[config.mk]
export PLATFORM = asap7
export DESIGN_NAME = count_seq_ctrl
export DESIGN_NICKNAME = d
export VERILOG_FILES = /design/src/rtl/count_seq_pkg.sv /design/src/rtl/count_seq_prescaler.sv /design/src/rtl/count_seq_ctrl.sv
export SDC_FILE = /design/constraint.sdc
export NUM_CORES = 1
export LEC_CHECK = 0
export BUFFER_PORTS_ARGS = -buffer_cell BUFx2_ASAP7_75t_R
export CAP_MARGIN = 30
export CORE_MARGIN = 1.2
export CORE_UTILIZATION = 23
export CORNER = TC
export DETAILED_ROUTE_END_ITERATION = 6
export PLACE_DENSITY = 0.54
export SLEW_MARGIN = 20
export SYNTH_ARGS = -nofsm -noshare
export SYNTH_HDL_FRONTEND = slang
export SYNTH_HIERARCHICAL = 1
export SYNTH_MINIMUM_KEEP_SIZE = 0
export SYNTH_SLANG_ARGS = --single-unit
[constraint.sdc]
# times in ps, capacitances in fF
create_clock -name clk -period 230 [get_ports clk]
set_input_delay 23 -clock clk [delete_from_list [all_inputs] [get_ports clk]]
set_output_delay 23 -clock clk [all_outputs]
set_load 2 [all_outputs]
[src/rtl/count_seq_pkg.sv]
// Shared types and constants for the count sequencer.
package count_seq_pkg;

  // Controller states; the encoding is fixed so status decode stays stable.
  typedef enum logic [1:0] {
    IDLE  = 2'd0,
    RUN   = 2'd1,
    PAUSE = 2'd2,
    DONE  = 2'd3
  } state_e;

  // Count direction as captured at start.
  localparam logic DIR_UP   = 1'b0;
  localparam logic DIR_DOWN = 1'b1;

endpackage

[src/rtl/count_seq_prescaler.sv]
// Tick generator for the count sequencer: a free-running divider that
// pulses once every prescale_i+1 enabled cycles. Only instantiated when
// COUNT_SEQ_PRESCALE_EN is defined.
module count_seq_prescaler #(
  parameter int PS_WIDTH = 4
) (
  input  logic                clk,
  input  logic                clr,
  input  logic                clear_i,
  input  logic                en_i,
  input  logic [PS_WIDTH-1:0] prescale_i,
  output logic                tick_o
);

  logic [PS_WIDTH-1:0] cnt_q, cnt_d;

  // prescale_i is live; >= rather than == means lowering it below the
  // current count ticks immediately instead of wrapping the whole range.
  assign tick_o = (cnt_q >= prescale_i);

  // Next divider count: cleared on request, frozen when not enabled.
  always_comb begin
    // NOTE: every _d gets its default first so no path leaves it unassigned (no latch).
    cnt_d = cnt_q;
    if (clear_i) begin
      cnt_d = '0;
    end else if (en_i) begin
      cnt_d = tick_o ? '0 : cnt_q + PS_WIDTH'(1);
    end
  end

  // Divider register with synchronous clear.
  always_ff @(posedge clk) begin
    // NOTE: sequential state uses <= so every flop samples pre-edge values.
    if (clr) begin
      cnt_q <= '0;
    end else begin
      cnt_q <= cnt_d;
    end
  end

endmodule

[src/rtl/count_seq_ctrl.sv]
// Count sequencer: captures limit/direction/reload at start, steps the
// count once per tick, strobes tc at the terminal value and either stops
// in DONE (one-shot) or reloads (periodic). Start/pause/abort control with
// busy/done status. Defining COUNT_SEQ_PRESCALE_EN adds the prescale port
// and a divider that slows the tick; otherwise the count steps every cycle.
module count_seq_ctrl
  import count_seq_pkg::*;
#(
  parameter int WIDTH = 4
`ifdef COUNT_SEQ_PRESCALE_EN
  ,
  parameter int PS_WIDTH = 4
`endif
) (
  input  logic                clk,
  input  logic                clr,
  input  logic                start,
  input  logic                pause,
  input  logic                abort,
  input  logic                dir,
  input  logic                reload,
  input  logic [WIDTH-1:0]    limit,
`ifdef COUNT_SEQ_PRESCALE_EN
  input  logic [PS_WIDTH-1:0] prescale,
`endif
  output logic [WIDTH-1:0]    q,
  output logic                tc,
  output logic                busy,
  output logic                done
);

  state_e           state_q, state_d;
  logic [WIDTH-1:0] count_q, count_d;
  logic [WIDTH-1:0] limit_q, limit_d;
  logic             dir_q, dir_d;
  logic             reload_q, reload_d;

  logic             tick;
  logic             start_ok;
  logic             run_step;
  logic [WIDTH-1:0] term;
  logic [WIDTH-1:0] init_run;
  logic             at_term;

  // Terminal and reload values come only from the captured shadow copies,
  // so limit/dir/reload wiggling mid-run has no effect.
  assign term     = (dir_q == DIR_UP)   ? limit_q : '0;
  assign init_run = (dir_q == DIR_DOWN) ? limit_q : '0;
  assign at_term  = (count_q == term);

  // A start is only honoured from IDLE or DONE, and abort outranks it.
  assign start_ok = start && !abort && (state_q == IDLE || state_q == DONE);

  // An edge on which the count actually advances (or hits terminal).
  assign run_step = (state_q == RUN) && !abort && !pause && tick;

`ifdef COUNT_SEQ_PRESCALE_EN
  count_seq_prescaler #(
    .PS_WIDTH (PS_WIDTH)
  ) u_prescaler (
    .clk        (clk),
    .clr        (clr),
    .clear_i    (abort || start_ok),
    .en_i       ((state_q == RUN) && !pause && !abort),
    .prescale_i (prescale),
    .tick_o     (tick)
  );
`else
  assign tick = 1'b1;
`endif

  // Next-state, next-count and shadow capture for the sequencer.
  always_comb begin
    state_d  = state_q;
    count_d  = count_q;
    limit_d  = limit_q;
    dir_d    = dir_q;
    reload_d = reload_q;

    case (state_q)
      IDLE, DONE: begin
        if (abort) begin
          state_d = IDLE;
          count_d = '0;
        end else if (start) begin
          limit_d  = limit;
          dir_d    = dir;
          reload_d = reload;
          count_d  = (dir == DIR_DOWN) ? limit : '0;
          state_d  = RUN;
        end
      end
      RUN: begin
        if (abort) begin
          state_d = IDLE;
          count_d = '0;
        end else if (pause) begin
          state_d = PAUSE;
        end else if (tick) begin
          if (at_term) begin
            if (reload_q) begin
              count_d = init_run;
            end else begin
              state_d = DONE;
            end
          end else if (dir_q == DIR_UP) begin
            count_d = count_q + WIDTH'(1);
          end else begin
            count_d = count_q - WIDTH'(1);
          end
        end
      end
      PAUSE: begin
        if (abort) begin
          state_d = IDLE;
          count_d = '0;
        end else if (!pause) begin
          state_d = RUN;
        end
      end
      default: begin
        state_d = IDLE;
        count_d = '0;
      end
    endcase
  end

  // State, count and shadow registers with synchronous clear.
  always_ff @(posedge clk) begin
    if (clr) begin
      state_q  <= IDLE;
      count_q  <= '0;
      limit_q  <= '0;
      dir_q    <= DIR_UP;
      reload_q <= 1'b0;
    end else begin
      state_q  <= state_d;
      count_q  <= count_d;
      limit_q  <= limit_d;
      dir_q    <= dir_d;
      reload_q <= reload_d;
    end
  end

  assign q    = count_q;
  assign tc   = run_step && at_term;
  assign busy = (state_q == RUN) || (state_q == PAUSE);
  assign done = (state_q == DONE);

endmodule

; ---- Word-level counts from Yosys, hierarchy flattened
; Cells that the tools add are included.
[classes]
add_sub_neg = 2
eq_ne = 11
muxes = 21
bitwise_logic = 1
reduce_logical = 11
[op_table]
columns = op, n
row1 = two-way mux 4 bit, 11
row2 = two-way mux 2 bit, 8
row3 = "!= test 4 bit, second input constant", 3
row4 = case mux 4 bit (3 select lines), 1
row5 = "!= test 3 bit, second input constant", 3
row6 = AND reduction 4 bit, 2
row7 = case mux 2 bit (3 select lines), 1
row8 = "adder 4 x 1 -> 4 bit, second input constant", 1
row9 = "equality test 2 bit, second input constant", 2
row10 = equality test 4 bit, 1
row11 = "subtractor 4 x 1 -> 4 bit, second input constant", 1
row12 = logical AND 1 bit, 3
row13 = AND reduction 3 bit, 1
row14 = "equality test 2 x 1 -> 1 bit, second input constant", 1
row15 = logical NOT 1 bit, 2
row16 = logical NOT 2 bit, 1
row17 = "!= test 2 bit, second input constant", 1
row18 = OR reduction 2 bit, 1
row19 = logical OR 1 bit, 1
row20 = NOT 1 bit, 1
[word_totals]
reg_bits = 12
out_inout_bits = 7
word_cells = 51

; ---- Longest topological paths before layout
; Gate-level depths: netlist (run 1).
[logic_depth]
depth_word = 6
mapped_depth = 8
ltp_nobuf = 7

; ---- Worst setup path after synthesis (run 1)
; Ideal clock, no wire load.
[synth_timing]
path_type = register to register
startpoint = register dir_q
endpoint = register count_q[1], in the netlist q[1]
t_arrival_ps = 246.6
t_required_ps = 209.9
slack_ps = -36.8
path_stages_with_launch = 8
synth_period_minus_slack_ps = 266.8
cell_sequence = DFFHQNx1 -> BUFx12f -> INVx8 -> OR3x1 -> AOI22x1 -> NAND3x1 -> NAND2x2 -> OA211x2
[synth_between]
elab_chain_cells = 6
[synth_lines]
columns = item, line
row1 = from (decl), count_seq_ctrl.sv:35  ; logic dir_q, dir_d;
row2 = from (signal assigned), count_seq_ctrl.sv:140  ; dir_q <= dir_d;
row3 = "two-way mux 4 bit, on equally long branches", "count_seq_ctrl.sv:47, count_seq_ctrl.sv:48"
row4 = equality test 4 bit or two-way mux 4 bit (tied branches), "count_seq_ctrl.sv:49, count_seq_ctrl.sv:101"
row5 = two-way mux 4 bit, count_seq_ctrl.sv:100  ; if (at_term) begin
row6 = two-way mux 4 bit, count_seq_ctrl.sv:97  ; end else if (pause) begin
row7 = two-way mux 4 bit, count_seq_ctrl.sv:94  ; if (abort) begin
row8 = case mux 4 bit (3 select lines), count_seq_ctrl.sv:80  ; case (state_q)
row9 = to (signal assigned), count_seq_ctrl.sv:138  ; count_q <= count_d;
row10 = to (decl), count_seq_ctrl.sv:33  ; logic [WIDTH-1:0] count_q, count_d;
; Parallel ways exist; a longest one is shown, timed or not. The select of a mux whose other input is x is not followed.
; A chain may end at the register's enable or synchronous reset.

; ---- Final worst setup path (run 1)
[layout_timing]
startpoint = register dir_q
endpoint = output port tc
[layout_between]
elab_chain_cells = 3
[layout_lines]
columns = item, line
row1 = two-way mux 4 bit, count_seq_ctrl.sv:47  ; assign term = (dir_q == DIR_UP) ? limit_q : '0;
row2 = equality test 4 bit, count_seq_ctrl.sv:49  ; assign at_term = (count_q == term);
row3 = logical AND 1 bit, count_seq_ctrl.sv:146  ; assign tc = run_step && at_term;
row4 = to (decl), count_seq_ctrl.sv:27  ; output logic tc,
; Every way passes these cells.

==> reports/metrics.cfg, run 1 <==
[status]
outcome=finished, violations left
violations=setup timing

[sta]
unrepaired_setup_endpoints_after_global_routing=true
timing_worst_slew_pin_value_ps=52.3
fin_crit_sh_pct=126
max_freq_mhz=3460
max_slew_margin_pct=83.7
final-setup-viol-count=6
timing_max_transition_violations_final=0
clock-skew-final_ps=2.40
timing.setup.tns_ps=-284
hold_viol_final=0
period_needed_ps=289
layout_setup_ws_ps=-59.2

[logic_synthesis]
netlist_top_cells_area=DFFHQNx1 (26%), NAND2x1 (8.4%), OA211x2 (6.9%)
synth.avg_cell_area_sq_um=0.123
dominantRegCellSynth=DFFHQNx1
syn-instance-count=110
number_of_flip_flops_and_latches_in_the_synthesized_netlist=12
sequential_to_total_area_share_from_yosys_stat_pct=25.8
library_cell_with_the_largest_summed_area_after_synthesis=DFFHQNx1
post_synthesis_instance_area_sq_um=13.6
synthArstFlopShare_pct=0
yosys.area.top_type_share_pct=25.8
number_of_nets_in_the_synthesized_netlist=122
synthesis_warning_total=32
synth_cell_type_count=30

[routing]
detail_route.wl_per_cell_um=1.49
vias=1227
m2_length_um=133
maxUsedRoutingLayer=M5
drt_iter0_drc=13
dr_wl_m3_um=155
via_density_per_instance=5.65
drc=0
drt_pre_antenna_iters=2
detailroute.wirelength.m4_um=29
ant_nets=0
routed_wirelength_um=324

[clocking]
cts_buffers=3
clock-root-buffer=BUFx2
tritoncts=done
cts.htree.levels=1
cts.reportedPaths.clkPinSlew_ps=23
cts_num_sinks=12
ctsLongestPathBuffers=2
worstSkewPairLatency_ps=41

[place]
gp_congestion=0.481
dp_hpwl_um=256
placedCellCount=203
dp_worst_setup_slack_ps=-34.3
portBuffers=17

[power]
power.switching_uw=65.1
power_frac_comb_pct=44.7
power_per_cell_area_nw_per_um2=9730
pwr-share-seq_pct=37.7
p_leak_uw=0.0194
ir_drop_uv=1870
power.switching_fraction_pct=33.8
internal_power_uw=127
pwr-share-clk_pct=17.5
total_power_after_layout_uw=193

[cells_and_area]
final_common_cell=BUFx3
post_route_cells_drive_above_1_share_pct=56.4
finish.cell_count_without_fillers=217
layout_common_cells=BUFx3 (30), BUFx2 (20), NAND2x1 (13)
layout.nets=177
diodes=0
area_delta_synth_final_pct=45.9

[hold_path]
hold_path_class=input pin to flip-flop

[run]
cap_violations=0

[grt]
grt_usage_pct=4.17
via_count_of_the_first_global_routing_pass=1138
global_route_wire_length_before_repair_um=533
grt_max_degree=13
grt.overflow.total=0

[floorplanning]
initial_utilization_pct=24.4
die_h_um=10.1
top_level_i_o_count=18
floorplan.rows=27
core_outline_area_sq_um=55.5
die-area_sq_um=102
fp.dieW_um=10.1

[worst_setup_path]
critPathKind=flip-flop to primary output
crit_path_start_kind=flip-flop
cp_data_arrival_time_ps=266
worst_setup_end_kind=primary output
critical_path_peak_fanout=4
cp_data_required_time_ps=207

-- cell families after synthesis --
kind of cell,count (synthesis),share of synthesized area (%)
and+or+nand+nor,48,33.8
DFF,12,25.8
buffers and inverters,17,9.25
AOI/OAI and AO/OA,29,26.1
xor gates and xnor gates,3,3.55
adders and majority gates,1,1.51
-- worst max-delay path: stages, from the launching register on --
cell and delay [ps]:
DFFHQNx2 79, INVx8 12, BUFx6f 18, OR3x1 32, AOI22x1 23, AND4x2 40
BUFx6f 18
-- repair_timing --
action,in CTS,in global routing
pin swaps,6,7
setup buffers,5,4
endpoints found under the hold margin,1,0
hold buffers,1,0
endpoints found under the setup margin,6,6
gates cloned,1,0
gates resized for setup,4,1
-- power by group through the flow --
stage	Combinational [uW]	Clock, uW	Sequential [uW]
after floorplan	50.3	0	74.9
after global placement	69.3	0	74.6
after detailed placement	70.0	0	74.6
after CTS	78.4	33.9	72.7
after global routing	90.2	35.9	72.9
final	86.2	33.8	72.6
-- through the flow --
stage | cell area (sq um) | hold WS [ps] | util [%]
final | 19.8 | 11.4 | 35.6
after global routing | 19.8 | 10.4 | 35.6
after CTS | 19.3 | 10.7 | 34.8
after detailed placement | 18.3 | 47.9 | 32.9
after global placement | 18.3 | 47.0 | 32.9
after floorplan | 13.6 | 21.1 | -
-- synthesized netlist by cell type, types with 2 or more instances --
cell	count
AND2x2	4
AND3x1	7
AND4x2	4
AO21x1	5
AOI221x1	3
DFFHQNx1	12
INVx1	9
INVx2	3
NAND2x1	13
NAND2x2	2
NOR2x1	4
OA211x2	8
OA21x2	5
OAI21x1	5
OR3x1	10
XOR2x2	2
-- state kept, by name (all words and copies together) (netlist names) --
name	count
q	4
reload_q	1
state_q	2
limit_q	4
dir_q	1
-- layout make-up --
class	instances	area, sq um
well taps	54	1.57
flip-flops and latches	12	3.51
inverters	13	0.714
repair buffers	53	4.74
multi-input cells	81	8.94
repair inverters	1	0.0875
clock buffers	3	0.219
fillers	281	35.7
-- path summary, 6_finish.rpt --
check	from	end	slack, ps	cells past startpoint
hold / removal	reload	reload_q$_SDFFE_PP0P_	11	2
setup / recovery	dir_q$_SDFFE_PP0P_	tc	-59	6
setup reg to reg	dir_q$_SDFFE_PP0P_	q[1]$_SDFFE_PP0P_	-50	8
hold reg to reg	q[0]$_SDFFE_PP0P_	q[0]$_SDFFE_PP0P_	78	2
-- metal layers --
| layer | GRT usage (%) | up-vias |
|---|---|---|
| M1 | - | 496 |
| M2 | 9.59 | 665 |
| M3 | 7.76 | 60 |
| M4 | 1.61 | 6 |
| M5 | 1.34 | 0 |
| M6 | 0 | 0 |
| M7 | 0 | - |
Power figures use the tool's default switching activity.
==> run 2, diff against run 1 <==
--- a/config.mk
+++ b/config.mk
@@ -8,13 +8,11 @@
 export BUFFER_PORTS_ARGS = -buffer_cell BUFx2_ASAP7_75t_R
 export CAP_MARGIN = 30
 export CORE_MARGIN = 1.2
-export CORE_UTILIZATION = 23
+export CORE_UTILIZATION = 30
 export CORNER = TC
 export DETAILED_ROUTE_END_ITERATION = 6
-export PLACE_DENSITY = 0.54
+export PLACE_DENSITY = 0.62
 export SLEW_MARGIN = 20
 export SYNTH_ARGS = -nofsm -noshare
 export SYNTH_HDL_FRONTEND = slang
-export SYNTH_HIERARCHICAL = 1
-export SYNTH_MINIMUM_KEEP_SIZE = 0
 export SYNTH_SLANG_ARGS = --single-unit
==> run 2 against run 1 <==
  * The run still ends with setup timing unresolved
  * Sequential power down 0.7%
  * Sequential share of layout area grew 0.85 points
  * Total power is 6.2% lower
  * Cell area shrank 4.6%
  * Synthesized area is the same
  * Flip-flop and latch count unchanged
  * Core utilization grew 8.2 points
  * Combinational power shrank 11%
  * First-iteration DRC count rose by 69%
  * Critical path depth rose by 1
  * Global-route usage increased by 0.39 points
==> reports/metrics.cfg, run 2 <==
[power]
power.switching_uw=60.9  ; -6.4%
power_per_cell_area_nw_per_um2=9570  ; -1.7%
pwr-share-seq_pct=39.9  ; +2.2 points
internal_power_uw=120  ; -6.1%
power_frac_comb_pct=42.2  ; -2.5 points
power.switching_fraction_pct=33.7  ; -0.071 points
pwr-share-clk_pct=17.9  ; +0.4 points
ir_drop_uv=1340  ; -28%
p_leak_uw=0.0182  ; -6.3%

[grt]
grt_max_degree=13  ; unchanged
via_count_of_the_first_global_routing_pass=1135  ; -0.26%
global_route_wire_length_before_repair_um=501  ; -6.0%
grt_usage_pct=4.57  ; +0.39 points
grt.overflow.total=0  ; unchanged

[floorplanning]
initial_utilization_pct=31.5  ; +7.1 points
top_level_i_o_count=18  ; unchanged
core_outline_area_sq_um=43.0  ; -22%
floorplan.rows=24  ; -11%
fp.dieW_um=9.12  ; -9.5%
die-area_sq_um=83.2  ; -18%
die_h_um=9.12  ; -9.5%

[logic_synthesis]
synth_top_cells_by_count=NAND2x1 (13), DFFHQNx1 (12), OR3x1 (10)
post-synth-top-count-cell=NAND2x1
synth.avg_cell_area_sq_um=0.123  ; unchanged
synth_cell_type_count=30  ; unchanged
post_synthesis_instance_area_sq_um=13.6  ; unchanged
yosys.area.top_type_share_pct=25.8  ; unchanged
number_of_nets_in_the_synthesized_netlist=122  ; unchanged
number_of_flip_flops_and_latches_in_the_synthesized_netlist=12  ; unchanged
dominantRegCellSynth=DFFHQNx1
syn-instance-count=110  ; unchanged
synthesis_warning_total=1  ; -97%
sequential_to_total_area_share_from_yosys_stat_pct=25.8  ; unchanged
library_cell_with_the_largest_summed_area_after_synthesis=DFFHQNx1
netlist_top_cells_area=DFFHQNx1 (26%), NAND2x1 (8.4%), OA211x2 (6.9%)
synthArstFlopShare_pct=0  ; unchanged

[cells_and_area]
post_route_cells_drive_above_1_share_pct=55.1  ; -1.3 points
finish.instance_area_sq_um=18.9  ; -4.6%
diodes=0  ; unchanged
layout.nets=170  ; -4.0%
final_common_cell=BUFx3
layout_common_cells=BUFx3 (27), BUFx2 (20), NAND2x1 (12)
final_util_pct=43.9  ; +8.2 points
area_delta_synth_final_pct=39.3

[sta]
max_freq_mhz=3660  ; +5.9%
max_slew_margin_pct=83.0  ; -0.71 points
timing_max_transition_violations_final=0  ; unchanged
final-setup-viol-count=6  ; unchanged
unrepaired_setup_endpoints_after_global_routing=true
layout_setup_ws_ps=-42.9  ; +16.2 ps
clock-skew-final_ps=2.27  ; -0.124 ps
period_needed_ps=273  ; -16.2 ps
fin_crit_sh_pct=119  ; -7.1 points
timing_worst_slew_pin_value_ps=54.5  ; +2.27 ps
hold_slack_ps=1.58  ; -9.82 ps
hold_viol_final=0  ; unchanged

[run]
cap_violations=0  ; unchanged

[worst_setup_path]
critical_path.startpoint=dir_q$_SDFFE_PP0P_
worst-r2r-setup-slack_ps=-43  ; +7 ps
path_cells=INVx8 -> OR3x1 -> AND4x2 -> BUFx3 -> NAND2x2 -> AO222x2 -> OA211x2
critPathKind=flip-flop to flip-flop
worst_path_max_delay_cell=DFFHQNx2
critical_path_peak_fanout=9  ; +5
cp_data_required_time_ps=266  ; +59 ps
critical-path-max-stage-delay_ps=76  ; -3 ps
rr_startpoint=dir_q$_SDFFE_PP0P_
cp_data_arrival_time_ps=309  ; +43 ps
crit_path_start_kind=flip-flop
worst_setup_end_kind=flip-flop

[clocking]
ctsLongestPathBuffers=2  ; unchanged
worstSkewPairLatency_ps=40  ; about the same
cts.reportedPaths.clkPinSlew_ps=21  ; about the same
cts.htree.levels=1  ; unchanged
cts_num_sinks=12  ; unchanged
tritoncts=done
clock-root-buffer=BUFx2
cts_buffers=3  ; unchanged
post_cts_hold_buffer_count=0  ; -1

[routing]
detail_route.wl_per_cell_um=1.54  ; +3.1%
vias=1161  ; -5.4%
drt_pre_antenna_iters=2  ; unchanged
routed_wirelength_um=314  ; -3.1%
drc=0  ; unchanged
drt_iter0_drc=22  ; +9
via_density_per_instance=5.69  ; +0.65%
ant_nets=0  ; unchanged

[place]
portBuffers=17  ; unchanged
dpl-instance-area_sq_um=17.9  ; -1.9%
dp_worst_setup_slack_ps=-34.4  ; -0.135 ps
dp_hpwl_um=250  ; -2.3%
gp_congestion=0.491  ; +2.2%

[hold_path]
hold_path_startpoint=clr
hold_path_class=input pin to flip-flop

[status]
outcome=finished, violations left
violations=setup timing

[run 2: area by class of cell]
| cell class | count | area, sq um |
|---|---|---|
| tap | 48 | 1.40 |
| inverter | 13 | 0.714 |
| timing repair buffer | 47 | 4.04 |
| multi-input combinational | 81 | 9.00 |
| clock buffer | 3 | 0.219 |
| fill | 247 | 24.2 |
| sequential | 12 | 3.51 |
[run 2: final timing paths]
kind | to | depth (start not counted)
setup reg to reg | q[1]$_SDFFE_PP0P_ | 7
hold reg to reg | q[0]$_SDFFE_PP0P_ | 2
setup / recovery | q[1]$_SDFFE_PP0P_ | 7
hold / removal | q[2]$_SDFFE_PP0P_ | 2
[run 2: worst max-delay path, delay by kind of cell, from the launching register on]
| kind | cells | cell delay (ps) |
|---|---|---|
| DFF | 1 | 76 |
| and+or+nand+nor | 3 | 71 |
| buffers and inverters | 2 | 45 |
| AOI/OAI and AO/OA | 2 | 74 |
[run 2: power by group through the flow]
stage	logic [uW]	registers [uW]	clock network, uW
after global placement	68.8	74.5	0
after CTS	74.2	72.1	32.6
after detailed placement	69.3	74.6	0
after floorplan	50.3	74.9	0
final	76.3	72.1	32.3
after global routing	79.7	72.3	34.4
[run 2: logic make-up (layout without fill, tap and decap cells)]
logic type                 count (synthesis)  count (layout)  synth area share [%]
and+or+nand+nor                           48              48                  33.8
AOI/OAI and AO/OA                         29              29                  26.1
adders and majority gates                  1               1                  1.51
DFF                                       12              12                  25.8
xor gates and xnor gates                   3               3                  3.55
buffers and inverters                     17              63                  9.25
[run 2: what timing repair did]
item / CTS / global route
setup buffers: 5 / 0
cloned: 0 / 1
setup endpoints to repair: 7 / 9
resized for setup: 2 / 2
pin swaps: 2 / 5
[run 2: per-stage QoR]
stage | TNS (ps) | total power [uW] | std cells
2_1_floorplan | -74.7 | 125 | 110
3_3_place_gp | -142 | 143 | 195
3_5_place_dp | -160 | 144 | 195
4_1_cts | -185 | 179 | 203
5_1_grt | -226 | 186 | 204
6_report | -172 | 181 | 204
[run 2: routing by layer]
metal | wire length (um) | up-vias | GRT usage [%] | part of all wire [%]
M1 | - | 481 | - | -
M2 | 123 | 622 | 9.05 | 39
M3 | 157 | 51 | 9.68 | 50
M4 | 28 | 7 | 2.05 | 8.9
M5 | 5 | 0 | 1.24 | 1.6
M6 | 0 | 0 | 0 | 0
M7 | 0 | - | 0 | 0
==> run 3, diff against run 2 <==
--- a/config.mk
+++ b/config.mk
@@ -12,6 +12,7 @@
 export CORNER = TC
 export DETAILED_ROUTE_END_ITERATION = 6
 export PLACE_DENSITY = 0.62
+export RECOVER_POWER = 50
 export SLEW_MARGIN = 20
 export SYNTH_ARGS = -nofsm -noshare
 export SYNTH_HDL_FRONTEND = slang
==> run 3 against run 2 <==
  * The flow still finishes with violations (setup timing)
  * Final cell count unchanged
  * Clock power about the same
  * Sequential power about the same
  * Total power about the same
  * First-iteration DRC count unchanged
  * Global-route usage unchanged
  * Via count unchanged
  * Critical path type unchanged
==> reports/metrics.cfg, run 3 (synthesis results as in run 2) <==
[status]
outcome=finished, violations left
violations=setup timing

[place]
dpl-instance-area_sq_um=17.9  ; unchanged
dp_hpwl_um=250  ; unchanged
dp_worst_setup_slack_ps=-34.4  ; unchanged
gp_congestion=0.491  ; unchanged
placedCellCount=195  ; unchanged
portBuffers=17  ; unchanged

[sta]
fin_crit_sh_pct=119  ; unchanged
unrepaired_setup_endpoints_after_global_routing=true
timing.setup.tns_ps=-172  ; +0.00200 ps
clock-skew-final_ps=2.27  ; unchanged
layout_setup_ws_ps=-42.9  ; unchanged
timing_worst_slew_pin_value_ps=54.5  ; unchanged
max_slew_margin_pct=83.0  ; unchanged
max_freq_mhz=3660  ; unchanged
hold_viol_final=0  ; unchanged
timing_max_transition_violations_final=0  ; unchanged
final-setup-viol-count=6  ; unchanged
period_needed_ps=273  ; unchanged

[cells_and_area]
seqCellArea_sq_um=3.51  ; unchanged
num-fill-cells=248  ; +0.40%
layout_common_cells=BUFx3 (27), BUFx2 (20), NAND2x1 (12)
final_util_pct=43.8  ; about the same
final_common_cell=BUFx3
finish.instance_area_sq_um=18.9  ; about the same
post_route_cells_drive_above_1_share_pct=54.5  ; -0.64 points
finish.cell_count_without_fillers=204  ; unchanged
multi_input_area_sq_um=9.00  ; unchanged
area_delta_synth_final_pct=39.1  ; about the same
layout.nets=170  ; unchanged
diodes=0  ; unchanged

[routing]
ant_nets=0  ; unchanged
via_density_per_instance=5.69  ; unchanged
drc=0  ; unchanged
vias=1161  ; unchanged
drt_iter0_drc=22  ; unchanged
detail_route.wl_per_cell_um=1.54  ; unchanged
drt_pre_antenna_iters=2  ; unchanged
routed_wirelength_um=314  ; unchanged

[power]
power_per_cell_area_nw_per_um2=9570  ; about the same
p_leak_uw=0.0182  ; -0.21%
ir_drop_uv=1340  ; about the same

[grt]
grt_max_degree=13  ; unchanged
global_route_wire_length_before_repair_um=501  ; unchanged
grt_usage_pct=4.57  ; unchanged
via_count_of_the_first_global_routing_pass=1135  ; unchanged
grt.overflow.total=0  ; unchanged

[floorplanning]
core_outline_area_sq_um=43.0  ; unchanged
top_level_i_o_count=18  ; unchanged
floorplan.rows=24  ; unchanged
die-area_sq_um=83.2  ; unchanged
initial_utilization_pct=31.5  ; unchanged
fp.dieW_um=9.12  ; unchanged
die_h_um=9.12  ; unchanged

[worst_setup_path]
critical-path-top-delay-family=flip-flops
critical_path_depth=7  ; unchanged
worst_path_max_delay_cell=DFFHQNx2
worstReg2RegEnd=q[1]$_SDFFE_PP0P_
rr_startpoint=dir_q$_SDFFE_PP0P_
worst_setup_end_kind=flip-flop
path_cells=INVx8 -> OR3x1 -> AND4x2 -> BUFx3 -> NAND2x2 -> AO222x2 -> OA211x2
critical_path_peak_fanout=9  ; unchanged
critPathKind=flip-flop to flip-flop
critical_path.startpoint=dir_q$_SDFFE_PP0P_
cp_data_required_time_ps=266  ; about the same
crit_path_start_kind=flip-flop
worst-r2r-setup-slack_ps=-43  ; about the same
end_point_of_the_critical_path=q[1]$_SDFFE_PP0P_
critical_path.n_buffers_inverters=2  ; unchanged
critical-path-max-stage-delay_ps=76  ; about the same
worst_r2r_path_depth=7  ; unchanged
cp_data_arrival_time_ps=309  ; about the same

[clocking]
post_cts_hold_buffer_count=0  ; unchanged
ctsLongestPathBuffers=2  ; unchanged
cts.htree.levels=1  ; unchanged
cts.reportedPaths.clkPinSlew_ps=21  ; about the same
cts_buffers=3  ; unchanged
worstSkewPairLatency_ps=40  ; about the same
cts_num_sinks=12  ; unchanged
clock-root-buffer=BUFx2
tritoncts=done

[run]
cap_violations=0  ; unchanged

[hold_path]
hold_path_class=input pin to flip-flop

## run 3: cell types whose count changed in the layout (fill, tap and decap cells not counted)
| cell | delta |
|---|---|
| INVx1 | +1 |
| INVx2 | -1 |
## run 3: how the worst min path moves through the flow
stage,from,cells after the start,endpoint,slack [ps]
finish,clr,2,q[2]$_SDFFE_PP0P_,2
global route,clr,2,q[2]$_SDFFE_PP0P_,3
CTS,clr,2,q[2]$_SDFFE_PP0P_,2
detailed placement,clr,2,q[2]$_SDFFE_PP0P_,48
global placement,clr,2,q[2]$_SDFFE_PP0P_,47
floorplan,clr,1,q[0]$_SDFFE_PP0P_,21
## run 3: timing repair
action,in CTS,in global routing
resized for setup,2,2
cloned,0,1
setup buffers,5,0
setup endpoints to repair,7,9
pin swaps,2,5
## run 3: per-stage QoR
stage	hold WS (ps)	power, uW
3_3_place_gp	47.0	143
2_1_floorplan	21.1	125
6_report	1.58	181
3_5_place_dp	48.3	144
4_1_cts	1.51	179
5_1_grt	2.55	186
## run 3: power by group
group / leakage (uW) / internal, uW / switching, uW / total, uW
Combinational: 0.0152 / 38.9 / 37.3 / 76.2
Clock: 0.000205 / 13.5 / 18.9 / 32.3
Sequential: 0.00274 / 67.3 / 4.69 / 72.0
Total: 0.0182 / 120 / 60.9 / 181
## run 3: final cells by class
| class | instances | area share, % |
|---|---|---|
| Multi-Input combinational cell | 81 | 47.7 |
| Clock buffer | 3 | 1.16 |
| Tap cell | 48 | 7.42 |
| Timing Repair Buffer | 47 | 21.4 |
| Sequential cell | 12 | 18.6 |
| Inverter | 13 | 3.71 |
## run 3: layer usage
| metal | vias up | GRT usage, % | wire (um) |
|---|---|---|---|
| M1 | 481 | - | - |
| M2 | 622 | 9.05 | 123 |
| M3 | 51 | 9.68 | 157 |
| M4 | 7 | 2.05 | 28 |
| M5 | 0 | 1.24 | 5 |
| M6 | 0 | 0 | 0 |
| M7 | - | 0 | 0 |
